<file path="config.mk">
export PLATFORM = asap7
export DESIGN_NAME = vga_fb_arbiter_flat
export DESIGN_NICKNAME = d
export VERILOG_FILES = /design/src/rtl/vga_fb_arbiter_if.sv /design/src/rtl/vga_fb_arbiter.sv /design/src/flat_wrapper.sv
export SDC_FILE = /design/constraint.sdc
export NUM_CORES = 1
export LEC_CHECK = 0
export BUFFER_PORTS_ARGS = -buffer_cell BUFx2_ASAP7_75t_R
export CORE_UTILIZATION = 40
export CORNER = TC
export CTS_CLUSTER_DIAMETER = 50
export DETAILED_ROUTE_END_ITERATION = 6
export MAX_ROUTING_LAYER = M5
export PLACE_DENSITY = 0.75
export SLEW_MARGIN = 20
export SYNTH_ARGS = -nofsm -noshare
export SYNTH_HDL_FRONTEND = slang
export SYNTH_SLANG_ARGS = --single-unit
</file>
<file path="constraint.sdc">
# times in ps, capacitances in fF
create_clock -name clk -period 650 [get_ports clk]
set_clock_uncertainty 15 [all_clocks]
set_input_delay 65 -clock clk [delete_from_list [all_inputs] [get_ports clk]]
set_output_delay 65 -clock clk [all_outputs]
set_load 2 [all_outputs]
</file>
<file path="src/rtl/vga_fb_arbiter_if.sv">
// Host write handshake and single-port frame-buffer RAM bus for vga_fb_arbiter.
// The master modport is the arbiter; the slave modport is the host/RAM side.
interface vga_fb_arbiter_if #(
  parameter int ADDR_W = 16
);
  logic              wr_req;
  logic [ADDR_W-1:0] wr_addr;
  logic [23:0]       wr_data;
  logic              wr_ack;
  logic              wr_err;
  logic [ADDR_W-1:0] mem_addr;
  logic              mem_we;
  logic [23:0]       mem_wdata;
  logic [23:0]       mem_rdata;

  modport master (
    input  wr_req, wr_addr, wr_data, mem_rdata,
    output wr_ack, wr_err, mem_addr, mem_we, mem_wdata
  );

  modport slave (
    output wr_req, wr_addr, wr_data, mem_rdata,
    input  wr_ack, wr_err, mem_addr, mem_we, mem_wdata
  );
endinterface

</file>
<file path="src/rtl/vga_fb_arbiter.sv">
// Frame-buffer port arbiter: scaled scan-out reads own the RAM during visible
// pixels, host writes fill the remaining cycles with a one-cycle ack.
module vga_fb_arbiter #(
  parameter int IMG_W    = 160,
  parameter int IMG_H    = 300,
  parameter int H_SCALE  = 5,
  parameter int V_SCALE  = 2,
  parameter int ADDR_W   = 16,
  parameter int FB_DEPTH = 48000
) (
  input  logic                   clk,
  input  logic                   rst,
  input  logic                   h_active,
  input  logic                   v_active,
  input  logic                   frame_start,
  vga_fb_arbiter_if.master       bus,
  output logic [23:0]            pixel,
  output logic                   pixel_valid
);

  localparam int COL_W = (IMG_W   > 1) ? $clog2(IMG_W)   : 1;
  localparam int HS_W  = (H_SCALE > 1) ? $clog2(H_SCALE) : 1;
  localparam int VS_W  = (V_SCALE > 1) ? $clog2(V_SCALE) : 1;

  localparam logic [COL_W-1:0]  COL_LAST  = COL_W'(IMG_W - 1);
  localparam logic [HS_W-1:0]   HS_LAST   = HS_W'(H_SCALE - 1);
  localparam logic [VS_W-1:0]   VS_LAST   = VS_W'(V_SCALE - 1);
  localparam logic [ADDR_W-1:0] LINE_STEP = ADDR_W'(IMG_W);
  localparam logic [ADDR_W-1:0] LINE_LAST = ADDR_W'((IMG_H - 1) * IMG_W);

  typedef enum logic {
    SYNC_WAIT = 1'b0,
    SCAN      = 1'b1
  } state_t;

  state_t state_reg, state_next;

  logic [COL_W-1:0]  col_reg, col_next, col_cur;
  logic [HS_W-1:0]   h_sub_reg, h_sub_next, h_sub_cur;
  logic [VS_W-1:0]   v_sub_reg, v_sub_next, v_sub_cur;
  logic [ADDR_W-1:0] line_base_reg, line_base_next, line_base_cur;

  logic        h_active_d_reg;
  logic        pixel_valid_reg;
  logic        ack_reg;
  logic        err_reg;
  logic [23:0] wdata_hold_reg;

  logic disp_rd;
  logic line_end;
  logic wr_accept;
  logic wr_in_range;

  always_ff @(posedge clk or posedge rst) begin
    if (rst) begin
      state_reg <= SYNC_WAIT;
    end else begin
      state_reg <= state_next;
    end
  end

  // rst also gates the combinational port so every output is 0 while it is held
  always_comb begin
    state_next = state_reg;
    if (frame_start) begin
      state_next = SCAN;
    end
    disp_rd = ~rst & h_active & v_active & ((state_reg == SCAN) | frame_start);
  end

  // frame_start coincides with the first visible pixel, so it zeroes the
  // counters used for that very cycle's address, not just the next one
  always_comb begin
    col_cur       = frame_start ? '0 : col_reg;
    h_sub_cur     = frame_start ? '0 : h_sub_reg;
    v_sub_cur     = frame_start ? '0 : v_sub_reg;
    line_base_cur = frame_start ? '0 : line_base_reg;

    col_next       = col_cur;
    h_sub_next     = h_sub_cur;
    v_sub_next     = v_sub_cur;
    line_base_next = line_base_cur;

    line_end = h_active_d_reg & ~h_active & v_active;

    if (disp_rd) begin
      if (h_sub_cur == HS_LAST) begin
        h_sub_next = '0;
        if (col_cur != COL_LAST) begin
          col_next = col_cur + 1'b1;
        end
      end else begin
        h_sub_next = h_sub_cur + 1'b1;
      end
    end else if (line_end) begin
      col_next   = '0;
      h_sub_next = '0;
      if (v_sub_cur == VS_LAST) begin
        v_sub_next = '0;
        if (line_base_cur != LINE_LAST) begin
          line_base_next = line_base_cur + LINE_STEP;
        end
      end else begin
        v_sub_next = v_sub_cur + 1'b1;
      end
    end
  end

  // ack_reg blocks the cycle after an accept so a held request is taken once
  always_comb begin
    wr_in_range   = (32'(bus.wr_addr) < 32'(FB_DEPTH));
    wr_accept     = ~rst & bus.wr_req & ~disp_rd & ~ack_reg;
    bus.mem_we    = wr_accept & wr_in_range;
    bus.mem_addr  = '0;
    if (disp_rd) begin
      bus.mem_addr = line_base_cur + ADDR_W'(col_cur);
    end else if (bus.mem_we) begin
      bus.mem_addr = bus.wr_addr;
    end
    bus.mem_wdata = bus.mem_we ? bus.wr_data : wdata_hold_reg;
    bus.wr_ack    = ack_reg;
    bus.wr_err    = err_reg;
  end

  always_ff @(posedge clk or posedge rst) begin
    if (rst) begin
      col_reg         <= '0;
      h_sub_reg       <= '0;
      v_sub_reg       <= '0;
      line_base_reg   <= '0;
      h_active_d_reg  <= 1'b0;
      pixel_valid_reg <= 1'b0;
      ack_reg         <= 1'b0;
      err_reg         <= 1'b0;
      wdata_hold_reg  <= '0;
    end else begin
      col_reg         <= col_next;
      h_sub_reg       <= h_sub_next;
      v_sub_reg       <= v_sub_next;
      line_base_reg   <= line_base_next;
      h_active_d_reg  <= h_active;
      pixel_valid_reg <= disp_rd;
      ack_reg         <= wr_accept;
      err_reg         <= wr_accept & ~wr_in_range;
      if (bus.mem_we) begin
        wdata_hold_reg <= bus.wr_data;
      end
    end
  end

  // RAM output register supplies the pixel aligned with pixel_valid
  genvar gi;
  generate
    for (gi = 0; gi < 3; gi++) begin : g_chan
      assign pixel[gi*8 +: 8] = pixel_valid_reg ? bus.mem_rdata[gi*8 +: 8] : 8'h00;
    end
  endgenerate

  assign pixel_valid = pixel_valid_reg;

endmodule

</file>
<file path="src/flat_wrapper.sv">
// flat-port wrapper written by rule: the top's interface ports become plain ports
module vga_fb_arbiter_flat 
#(
  parameter int IMG_W    = 160,
  parameter int IMG_H    = 300,
  parameter int H_SCALE  = 5,
  parameter int V_SCALE  = 2,
  parameter int ADDR_W   = 16,
  parameter int FB_DEPTH = 48000
)
  (clk, rst, h_active, v_active, frame_start, pixel, pixel_valid, bus_wr_req, bus_wr_addr, bus_wr_data, bus_mem_rdata, bus_wr_ack, bus_wr_err, bus_mem_addr, bus_mem_we, bus_mem_wdata);
  vga_fb_arbiter_if #(.ADDR_W(ADDR_W)) bus_i ();
  input  logic clk;
  input  logic rst;
  input  logic h_active;
  input  logic v_active;
  input  logic frame_start;
  output logic [23:0] pixel;
  output logic pixel_valid;
  input wire logic [$bits(bus_i.wr_req)-1:0] bus_wr_req;
  input wire logic [$bits(bus_i.wr_addr)-1:0] bus_wr_addr;
  input wire logic [$bits(bus_i.wr_data)-1:0] bus_wr_data;
  input wire logic [$bits(bus_i.mem_rdata)-1:0] bus_mem_rdata;
  output wire logic [$bits(bus_i.wr_ack)-1:0] bus_wr_ack;
  output wire logic [$bits(bus_i.wr_err)-1:0] bus_wr_err;
  output wire logic [$bits(bus_i.mem_addr)-1:0] bus_mem_addr;
  output wire logic [$bits(bus_i.mem_we)-1:0] bus_mem_we;
  output wire logic [$bits(bus_i.mem_wdata)-1:0] bus_mem_wdata;
  assign bus_i.wr_req = bus_wr_req;
  assign bus_i.wr_addr = bus_wr_addr;
  assign bus_i.wr_data = bus_wr_data;
  assign bus_i.mem_rdata = bus_mem_rdata;
  assign bus_wr_ack = bus_i.wr_ack;
  assign bus_wr_err = bus_i.wr_err;
  assign bus_mem_addr = bus_i.mem_addr;
  assign bus_mem_we = bus_i.mem_we;
  assign bus_mem_wdata = bus_i.mem_wdata;
  vga_fb_arbiter #(.IMG_W(IMG_W), .IMG_H(IMG_H), .H_SCALE(H_SCALE), .V_SCALE(V_SCALE), .ADDR_W(ADDR_W), .FB_DEPTH(FB_DEPTH)) u_core (.clk(clk), .rst(rst), .h_active(h_active), .v_active(v_active), .frame_start(frame_start), .bus(bus_i), .pixel(pixel), .pixel_valid(pixel_valid));
endmodule
</file>
==> summary by stage, run 1 <==
Cells and area
The most common cell after layout, fill and taps aside is BUFx2. The post-layout net count is ~630. The final standard cell area without fillers is 67.88 µm².

The number of inserted filler cells in the final layout is between 600 and 700. The number of flip-flops in the largest register is 24. The number of antenna diodes in the final layout is 0. Leaving out fill and tap cells, the most frequent cells in the layout are 139 x BUFx2, 57 x DFFASRHQNx1, 57 x TIEHIx1. The layout overhead on the synthesized area is 28.09%. The share of layout cells above drive strength 1 is 45.05%.

Worst setup path
The highest net fanout along the worst path is 58. The setup path with the least slack is of type input port to output port. For the worst setup path, the data arrival time is 470 ps.

The kind of end point of the critical path is an output port. The startpoint kind of the worst setup timing path is an input port. The critical path required time is 570 ps.

Synthesis
The count of mapped cells out of synthesis is between 300 and 400. The count of state elements after synthesis is 57. The top cell type by area accounts for 40.77% of the synthesized area.

The cell area that synthesis handed to floorplanning was 53.00 µm². The mean area per synthesized cell is around 0.14 µm². The number of distinct library cells after synthesis is 34. Sequential cells were found to cover about two fifths of the synthesized design area. After synthesis, the share of flip-flops with an asynchronous set or reset is 100.0%. The most used flip-flop cell after synthesis is DFFASRHQNx1. For this run, the number of Yosys warnings is 1. In the post-synthesis netlist, the biggest area contributors are DFFASRHQNx1 41%, NOR2x1 7.3%, AO21x1 5.9%. The biggest area consumer among synthesized cells is DFFASRHQNx1.

Floorplan
The initial utilization of the core area, before any placement, comes to 40.82%. The core region is around 130 µm². The floorplan die area is 182.5 µm².

138 I/O pins were placed. The horizontal extent of the die is 13.51 µm. The initialized floorplan defines between 40 and 50 standard-cell rows.

The die is 13.51 µm tall.

Power
Per report_power, the sequential group accounts for 37.5% of the total. The analysis attributes to net switching a power of slightly below 0.08 mW. The internal power of the cells is between 0.15 and 0.2 mW.

The clock network is responsible for 36.0% of the overall power. The analysis attributes to cell leakage a power of 53.57 nW. The total power is 0.2402 mW. The peak supply drop is 1176 µV. The total power divided by cell area is 3538 nW/µm².

The switching share of power is 32.92%. The share of total power dissipated in combinational logic is about a quarter.

Placed design
Before CTS, the worst setup slack after placement is 112.9 ps. The placed instances occupy a cell area of 65.99 µm². The routability congestion estimate is 0.6325. The count of port buffers added during placement is 137. Once detailed placement completed, the half-perimeter wirelength came to about 970 µm.

GRT
The overall track demand over capacity in global routing is about 11%. Global routing finished with a remaining overflow of 0. The first global-routing pass estimated 1.953 mm of wire. Entering global routing, the biggest net connects 59 pins. The via count of the first global-routing pass is 3,824.

Detailed routing
The detailed-routing iteration count for the pre-antenna-repair pass is 4. The routed design has about 1.3 mm of wire. The number of remaining DRC errors is 0.

In the routed layout, each cell is associated on average with a via count of about 6.6. The detail route stage leaves a number of antenna-violating nets equal to 0. The number of DRC markers after the initial detailed-route iteration is 105. The total number of vias is 4,267. After detailed routing, the average wire length per cell comes to approximately 1.9 µm.

Clock network
The clock tree synthesis step divided the H-tree into 3 levels. The cell at the root of the clock tree is BUFx4. The buffer depth of the longest clock path is 2. The number of clock sinks is 57.

The clock latency reported for the late side of the worst-skew pair is 62 ps. In this run the post-CTS setup repair buffer count came out at 0. The number of buffers inserted during clock tree synthesis is 9. The clock tree from TritonCTS is done.

The clock-pin slew of the registers on the worst-case setup and hold paths is 20 ps.

Run
The count of max-cap constraint violations is 0.

Timing
Of the available clock period, the critical path in the final layout requires between 80% and 90%. The minimum clock period is 550.1 ps. Setup repair after global routing left no endpoint under its margin.

The fmax is 1.818 GHz. The actual slew at the worst max-slew pin is 251.1 ps. In this run the tightest slew margin relative to its limit is 21.53%. The slack of the critical path is 99.90 ps. Setup total negative slack on the finished layout was measured at 0 ps. The number of endpoints with negative hold slack in the final report is 0. The count of pins over their slew limit is 0. Setup violations remaining at the end of the flow were counted as 0.

Hold path
The type of the worst min-delay path is input port to flop.

Status
The flow ran to the end, and the final reports show no timing, DRC or antenna violations.
## power by group through the flow
stage          registers [mW]  clock network [mW]  logic [mW]
5_1_grt                0.0905              0.0914      0.0668
2_1_floorplan          0.0914                   0      0.0398
3_3_place_gp           0.0921                   0      0.0625
4_1_cts                0.0902              0.0877      0.0637
6_report               0.0901              0.0865      0.0636
3_5_place_dp           0.0923                   0      0.0635
## layout make-up
type,instances,area (µm²),area share [%]
tap,84,2.449,3.608
timing repair buffer,140,10.24,15.08
clock inverter,3,0.2479,0.3651
clock buffer,13,1.575,2.320
multi-input combinational,270,28.11,41.41
sequential,57,21.61,31.83
tie,57,2.493,3.673
inverter,26,1.166,1.718
## routing by layer
layer / GRT usage, % / routed length, µm / up-vias
M3: 16.35 / 582 / 330
M7: - / 0 / -
M1: - / - / 1601
M5: 3.255 / 59 / 0
M2: 19.01 / 458 / 2272
M6: - / 0 / 0
M4: 2.738 / 155 / 64
## cells in the mapped netlist, types with 8 or more instances
cell,instances
XNOR2x2,14
AND2x2,35
DFFASRHQNx1,57
OAI21x1,9
BUFx2,24
AND3x1,12
XOR2x2,8
AO32x1,15
AO21x1,36
OR2x2,17
NAND2x1,8
OR4x1,11
OR3x1,20
NOR2x1,44
INVx1,24
## worst max-delay path, cell delays in order
cell and delay (ps):
BUFx2 59, INVx2 53, NAND2x1 35, AOI21x1 35, AND2x2 102, AO32x1 68, BUFx2 24
## cell families after synthesis
logic type      Yosys count  synth area share (%)
simple gates            154                 26.11
compound gates           87                 18.29
flops                    57                 40.77
buf+inv                  53                 6.107
xor+xnor                 25                 7.648
fa+ha+maj                 4                0.9904
other cells               1               0.08253
## through the flow
step | util, % | hold slack, ps | cells
finish | 52.29 | 8.910 | 650
CTS | 52.29 | 7.493 | 650
global route | 52.29 | 4.876 | 650
global placement | 50.83 | 44.27 | 633
floorplan | - | 39.62 | 437
detailed placement | 50.83 | 44.97 | 633
## repair_timing
| item | CTS | global route |
|---|---|---|
| hold endpoints to repair | 1 | 0 |
| hold buffers | 1 | 0 |
| gates resized for setup | 0 | 0 |
## final timing paths
check                           slack (ps)                                 end  depth (start not counted)                         start
max in group asynchronous              533  u_core.wdata_hold_reg[3]$_DFF_PP0_                          3                           rst
worst max register to register         267         u_core.col_reg[7]$_DFF_PP0_                          7  u_core.state_reg$_DFFE_PP0P_
worst min-delay path                     9     u_core.h_active_d_reg$_DFF_PP0_                          2                      h_active
min in group asynchronous               39   u_core.line_base_reg[0]$_DFF_PP0_                          3                           rst
worst max-delay path                   100                    bus_mem_addr[10]                          7                   frame_start
worst min register to register          45        u_core.state_reg$_DFFE_PP0P_                          1  u_core.state_reg$_DFFE_PP0P_
(Power assumes the default switching activity.)
==> run 2: changes to the inputs <==
==> constraint.sdc (replaced) <==
# times in ps, capacitances in fF
create_clock -name clk -period 554 [get_ports clk]
set_clock_uncertainty 15 [all_clocks]
set_input_delay 55.4 -clock clk [delete_from_list [all_inputs] [get_ports clk]]
set_output_delay 55.4 -clock clk [all_outputs]
set_load 2 [all_outputs]
==> run 2 against run 1 <==
  * Sequential power increased by 18%
  * Register-to-register slack worse by 100 ps
  * Setup slack lost 54 ps
  * Via count rose by 2.8%
  * Core utilization grew 1.5 points
  * First-iteration DRC count is 19% lower
  * Clock power up 17%
  * Sequential cell count stayed put
  * Critical endpoint is now bus_mem_addr[12]
  * Largest cell class unchanged
  * Highest routed layer unchanged
==> summary by stage, run 2 (synthesis results as in run 1) <==
Worst setup path
The critical path arrival is 437 ps (was 470 ps). The class of the most critical setup path is flop to output port (was input port to output port). The kind of end point of the critical path is an output port (unchanged). The kind of cell adding the most delay to the critical path is compound AO/OA/AOI/OAI gates (was simple AND/OR/NAND/NOR gates). The highest net fanout along the worst path is 8 (was 58). Chain of cells forming the critical path: XNOR2x1, OR3x1, OA221x2, OA22x2, OR4x1, XOR2x2, AO32x1, BUFx2 (was BUFx2, INVx2, NAND2x1, AOI21x1, AND2x2, AO32x1, BUFx2). The total buffers and inverters traversed by the critical path is 1 (was 3). The startpoint kind of the worst setup timing path is a flop (was input port). The critical path required time is 484 ps (was 570 ps).

The slowest cell on the critical path is DFFASRHQNx1 (was AND2x2). The longest individual stage delay on the worst path is 90 ps (was 102 ps).

Timing
The hold slack is 3.170 ps (was 8.910 ps). The worst max-slew margin expressed relative to the limit is 46.95% (was 21.53%). The final setup TNS is 0 ps (unchanged). The count of pins over their slew limit is 0 (unchanged). The number of endpoints with negative hold slack in the final report came to 0 (unchanged). For this run, the top clock speed supported by timing is 1.969 GHz.

The actual slew at the worst max-slew pin is 169.8 ps (was 251.1 ps). Unrepaired setup endpoints after global routing: no (unchanged). The final critical path takes up 91.67% of the cycle. The minimum clock period is 507.9 ps. The final setup violation count came to 0 (unchanged).

Cells and area
The most common cell after layout, fill and taps aside is BUFx2 (unchanged). The share of layout cells above drive strength 1 came to 47.29% (was 45.05%). The number of flip-flops in the largest register is 24 (unchanged). The final antenna diode count is 0 (unchanged). Leading cell types in the layout, fill and taps excluded: 161 x BUFx2, 57 x DFFASRHQNx1, 57 x TIEHIx1 (was 139 x BUFx2, 57 x DFFASRHQNx1, 57 x TIEHIx1).

The post-layout net count is 655 (was 631). The layout overhead on the synthesized area is 31.67% (was 28.09%). The post-layout instance count excluding filler cells came to 674 (was 650).

Power
The total power divided by cell area is 4088 nW/µm² (was 3538 nW/µm²). The static leakage is 55.59 nW (was 53.57 nW). The peak supply drop is 1514 µV (was 1176 µV).

Detailed routing
The detailed-routing iteration count for the pre-antenna-repair pass was 4 (unchanged). The mean number of vias per cell is 6.509 (was 6.565). The sum of routed wire length over all layers was 1.309 mm (was 1.256 mm). The number of DRC markers after the initial detailed-route iteration was 85 (was 105). The wire length on M3 is 629 µm (was 582 µm). The M4 routed wirelength was 145 µm (was 155 µm).

The total number of vias was 4,387 (was 4,267). The wire length the detailed router placed on M2 is 478 µm (was 458 µm). The number of remaining DRC errors is 0 (unchanged). The remaining antenna violation count after routing was 0 (unchanged).

The average detailed-routed wire length per instance is 1.942 µm (was 1.932 µm).

Clock network
The buffer depth of the longest clock path is 2 (unchanged). The number of buffers inserted during clock tree synthesis is 9 (unchanged). The number of clock sinks is 57 (unchanged). The clock latency reported for the late side of the worst-skew pair is 62 ps (about the same).

The cell at the root of the clock tree is BUFx4 (unchanged). The post-CTS setup buffer count was 0 (unchanged). The number of levels the H-tree was split into is 3 (unchanged). The clock-pin slew of the registers on the worst-case setup and hold paths is 20 ps (about the same). The clock tree from TritonCTS is done (unchanged).

Run
The count of max-cap constraint violations is 0 (unchanged).

Floorplan
The initial core utilization is 40.82% (unchanged). The horizontal extent of the die was 13.51 µm (unchanged). The floorplan die area is 182.5 µm² (unchanged).

The core footprint is 129.8 µm² (unchanged). The count of boundary I/O pins is 138 (unchanged). The height of the die is 13.51 µm (unchanged). The number of core rows is 42 (unchanged).

GRT
The via count of the first global-routing pass is 3,989 (was 3,824). The maximum number of pins on one net before global-route repair is 58 (was 59). The overall track demand over capacity in global routing is 11.18% (was 10.98%). The residual overflow from global routing is 0 (unchanged).

The first-pass GRT wire length was 2.009 mm (was 1.953 mm).

Placed design
The count of port buffers added during placement is 137 (unchanged). The routability congestion estimate came to 0.6542 (was 0.6325). The post-placement cell count was 635 (was 633). The total half-perimeter wirelength after legalization and detailed placement is 985.2 µm (was 974.3 µm).

Status
Result of the run: complete, no violations (unchanged).

Hold path
The type of the worst min-delay path is input port to flop (unchanged).
## run 2: cell count changes in the layout (fill, tap and decap cells not counted), sizes merged
cell and delta:
BUF +24
## run 2: worst reg2reg max path: cells and delay by family (launching register included)
family        cells  stage delay, ps
xor+xnor          1              35
flops             1              93
simple gates      6             227
## run 2: cell type report
| class | count | area (µm²) |
|---|---|---|
| Tie cell | 57 | 2.493 |
| Fill cell | 605 | 60.04 |
| Multi-Input combinational cell | 270 | 28.11 |
| Tap cell | 84 | 2.449 |
| Sequential cell | 57 | 21.61 |
| Timing Repair Buffer | 164 | 12.13 |
| Inverter | 26 | 1.166 |
| Clock inverter | 3 | 0.2479 |
| Clock buffer | 13 | 1.575 |
## run 2: metrics by stage
step	instance area [µm²]	util, %	worst slack [ps]	total power [mW]
5_1_grt	69.78	53.75	35.63	0.2946
3_3_place_gp	66.28	51.06	98.70	0.1823
6_report	69.78	53.75	46.12	0.2853
3_5_place_dp	66.28	51.06	99.98	0.1832
4_1_cts	69.71	53.70	46.13	0.2863
2_1_floorplan	55.45	-	135.8	0.1539
## run 2: per-layer routing
layer	vias to the layer above	track usage [%]	part of all wire [%]
M3	296	17.20	48
M2	2374	18.86	37
M4	67	3.202	11
M1	1650	-	-
M7	-	-	0
M6	0	-	0
M5	0	2.701	4.2
## run 2: path summary, 6_finish.rpt
check	from	endpoint	slack (ps)	cells after the start
worst min register to register	u_core.state_reg$_DFFE_PP0P_	u_core.state_reg$_DFFE_PP0P_	44	1
worst max-delay path	u_core.col_reg[2]$_DFF_PP0_	bus_mem_addr[12]	46	8
worst min-delay path	bus_wr_data[22]	u_core.wdata_hold_reg[22]$_DFF_PP0_	3	2
max in group asynchronous	rst	u_core.line_base_reg[11]$_DFF_PP0_	452	3
min in group asynchronous	rst	u_core.bus.wr_ack$_DFF_PP0_	33	3
worst max register to register	u_core.line_base_reg[5]$_DFF_PP0_	u_core.line_base_reg[11]$_DFF_PP0_	167	7
## run 2: report_power, final
| group | switching, mW | internal (mW) | total, mW |
|---|---|---|---|
| Combinational | 0.0410 | 0.0375 | 0.0785 |
| Sequential | 0.00633 | 0.0996 | 0.106 |
| Clock | 0.0466 | 0.0542 | 0.101 |
## run 2: what timing repair did
action | CTS | global route
resized for setup | 0 | 0
hold endpoints to repair | 21 | 1
hold buffers | 22 | 1
==> run 3: changes to the inputs <==
==> constraint.sdc (replaced) <==
# times in ps, capacitances in fF
create_clock -name clk -period 554 [get_ports clk]
set_clock_uncertainty 15 [all_clocks]
set_input_delay 166.2 -clock clk [delete_from_list [all_inputs] [get_ports clk]]
set_output_delay 166.2 -clock clk [all_outputs]
set_load 2 [all_outputs]
==> run 3 against run 2 <==
  * The run now ends with negative setup slack unresolved
  * Worst hold slack better by 40 ps
  * Final cell count is 5.3% higher
  * Die area unchanged
  * Largest cell class unchanged
  * Largest power group unchanged
==> summary by stage, run 3 (synthesis results as in run 1) <==
GRT
The maximum number of pins on one net before global-route repair is 58 (unchanged). The global-route M4 utilization is 3.047% (was 3.202%). The first-pass GRT wire length came to 2.089 mm (was 2.009 mm).

The via count of the first global-routing pass came to 4,268 (was 3,989). The residual overflow from global routing is 0 (unchanged). The layer carrying the most global-route usage is M2 (unchanged). The M3 global-route usage is 18.92% (was 17.20%).

The M2 track demand over resource in global routing is 19.18% (was 18.86%). The overall track demand over capacity in global routing came to 11.74% (was 11.18%).

Clock network
The clock-pin slew of the registers on the worst-case setup and hold paths is 21 ps (was 20 ps). The number of levels the H-tree was split into is 3 (unchanged). The clock tree from TritonCTS is done (unchanged). The cell at the root of the clock tree is BUFx4 (unchanged). The hold buffer count at cts is 0 (was 22). The clock latency reported for the late side of the worst-skew pair came to 62 ps (about the same). The number of buffers inserted during clock tree synthesis is 9 (unchanged). The buffer depth of the longest clock path is 2 (unchanged). The number of clock sinks is 57 (unchanged).

Worst setup path
The longest individual stage delay on the worst path is 44 ps (was 90 ps). Chain of cells forming the critical path: BUFx12f, BUFx12f, AO21x1, OA221x2, OA22x2, OR4x1, XOR2x2, AO32x1, BUFx3 (was XNOR2x1, OR3x1, OA221x2, OA22x2, OR4x1, XOR2x2, AO32x1, BUFx2). The cell type with the highest occurrence count on the critical path is BUFx12f. The launch instance of the worst register-to-register path is u_core.line_base_reg[5]$_DFF_PP0_ (unchanged). The launching element of the worst setup path is frame_start (was u_core.col_reg[2]$_DFF_PP0_). The kind of end point of the critical path is an output port (unchanged).

The critical path required time came to 373 ps (was 484 ps). The class of the most critical setup path was input port to output port (was flop to output port). The slowest cell on the critical path is OR4x1 (was DFFASRHQNx1). The critical path arrival is 409 ps (was 437 ps).

The highest net fanout along the worst path was 5 (was 8). The startpoint kind of the worst setup timing path is an input port (was flop). The depth of the worst register-to-register path is 8 (was 7).

Cells and area
The post-layout net count came to 691 (was 655). The layout overhead on the synthesized area is 39.37% (was 31.67%). The share of layout cells above drive strength 1 is 50.32% (was 47.29%). The final core utilization was 56.90% (was 53.75%). The final antenna diode count is 0 (unchanged). Leading cell types in the layout, fill and taps excluded: 130 x BUFx2, 62 x BUFx3, 57 x DFFASRHQNx1, 57 x TIEHIx1, 44 x NOR2x1 (was 161 x BUFx2, 57 x DFFASRHQNx1, 57 x TIEHIx1). The number of flip-flops in the largest register came to 24 (unchanged).

The final standard cell area without fillers is 73.86 µm² (was 69.78 µm²). The post-layout instance count excluding filler cells is 710 (was 674). The most common cell after layout, fill and taps aside is BUFx2 (unchanged).

Power
The switching share of power came to 33.19% (was 32.92%). The total power came to 0.2951 mW (was 0.2853 mW). The clock network fraction of total power is 33.1% (was 35.3%).

The net switching power is 0.09793 mW (was 0.09391 mW). The relative contribution of sequential cells to total power is 35.8% (was 37.1%). The internal power of the cells is 0.1971 mW (was 0.1913 mW). The peak supply drop is 1219 µV (was 1514 µV). The static leakage came to 64.65 nW (was 55.59 nW). The total power divided by cell area is 3995 nW/µm² (was 4088 nW/µm²). The combinational cell fraction of total power came to 31.2% (was 27.5%).

Timing
The final critical-path share of the clock period is 106.5% (was 91.67%). The slack of the critical path came to -36.02 ps (was 46.12 ps). The minimum clock period is 590.0 ps (was 507.9 ps). Unrepaired setup endpoints after global routing: yes (was no). The number of endpoints with negative hold slack in the final report was 0 (unchanged). The actual slew at the worst max-slew pin is 191.7 ps (was 169.8 ps).

The hold slack was 43.38 ps (was 3.170 ps). The count of pins over their slew limit came to 0 (unchanged). The final setup TNS is -665.9 ps (was 0 ps).

The worst max-slew margin expressed relative to the limit came to 40.09% (was 46.95%). The final setup violation count is 36 (was 0). The fmax is 1.695 GHz (was 1.969 GHz).

Placed design
The total half-perimeter wirelength after legalization and detailed placement is 1.084 mm (was 985.2 µm). The routability congestion estimate came to 0.6621 (was 0.6542). The post-placement cell count is 690 (was 635). The post-placement setup slack came to -49.92 ps (was 99.98 ps). The cell area reported after detailed placement is 71.30 µm² (was 66.28 µm²). The count of port buffers added during placement is 137 (unchanged).

Detailed routing
The average detailed-routed wire length per instance is 1.877 µm (was 1.942 µm). The detailed-routing iteration count for the pre-antenna-repair pass was 4 (unchanged). The total number of vias is 4,578 (was 4,387). The remaining antenna violation count after routing is 0 (unchanged). The number of remaining DRC errors is 0 (unchanged).

The mean number of vias per cell is 6.448 (was 6.509). The sum of routed wire length over all layers came to 1.333 mm (was 1.309 mm). The number of DRC markers after the initial detailed-route iteration is 130 (was 85).

Floorplan
The horizontal extent of the die is 13.51 µm (unchanged). The floorplan die area is 182.5 µm² (unchanged). The initial core utilization is 40.82% (unchanged).

The number of core rows came to 42 (unchanged). The core footprint came to 129.8 µm² (unchanged). The count of boundary I/O pins is 138 (unchanged). The height of the die is 13.51 µm (unchanged).

Run
The count of max-cap constraint violations is 0 (unchanged).

Hold path
The type of the worst min-delay path was flop to flop (was input port to flop). The beginning of the worst hold path is u_core.state_reg$_DFFE_PP0P_ (was bus_wr_data[22]). The number of instances on the worst hold path came to 1 (was 2).

Status
The final reports fail on negative setup slack. Result of the run: complete, but fails checks (was complete, no violations).
-- run 3: changes by cell type in the layout (fill, tap and decap cells not counted), moves of 2 or more --
cell     change
BUFx3       +60
BUFx2       -31
BUFx12f      +2
BUFx4f       +2
BUFx6f       +2
-- run 3: power groups by stage --
stage	clock (mW)	combinational [mW]	sequential, mW
after floorplan	0	0.0471	0.107
after global placement	0	0.0902	0.108
after detailed placement	0	0.0907	0.108
after CTS	0.0984	0.0921	0.106
after global routing	0.103	0.0960	0.106
final	0.0976	0.0919	0.106
-- run 3: what timing repair did --
item | in CTS | in global routing
pin swaps | 10 | 7
setup endpoints to repair | 41 | 38
setup buffers | 3 | 1
gates resized for setup | 9 | 4
-- run 3: path summary, 6_finish.rpt --
path                                                           end  slack [ps]
worst max-delay path                              bus_mem_addr[12]         -36
worst min-delay path                  u_core.state_reg$_DFFE_PP0P_          43
worst max register to register  u_core.line_base_reg[11]$_DFF_PP0_         166
worst min register to register        u_core.state_reg$_DFFE_PP0P_          43
max in group asynchronous              u_core.col_reg[0]$_DFF_PP0_         316
min in group asynchronous            u_core.h_sub_reg[2]$_DFF_PP0_         148
-- run 3: cell type report --
type,instances,area [µm²]
Fill cell,639,55.96
Multi-Input combinational cell,270,28.11
Sequential cell,57,21.61
Timing Repair Buffer,200,16.24
Tie cell,57,2.493
Tap cell,84,2.449
Clock buffer,11,1.327
Inverter,26,1.196
Clock inverter,5,0.4374
-- run 3: worst max-delay path: cells and delay by family --
family | cells | cell delay (ps)
buffers and inverters | 3 | 52
and+or+nand+nor | 1 | 44
AOI/OAI and AO/OA | 4 | 111
xor gates and xnor gates | 1 | 32
-- run 3: routing by layer --
metal	vias up	share of wire, %	wire length (µm)
M6	0	0	0
M2	2465	36	477
M1	1721	-	-
M3	336	49	648
M7	-	0	0
M5	0	3.2	43
M4	56	12	163
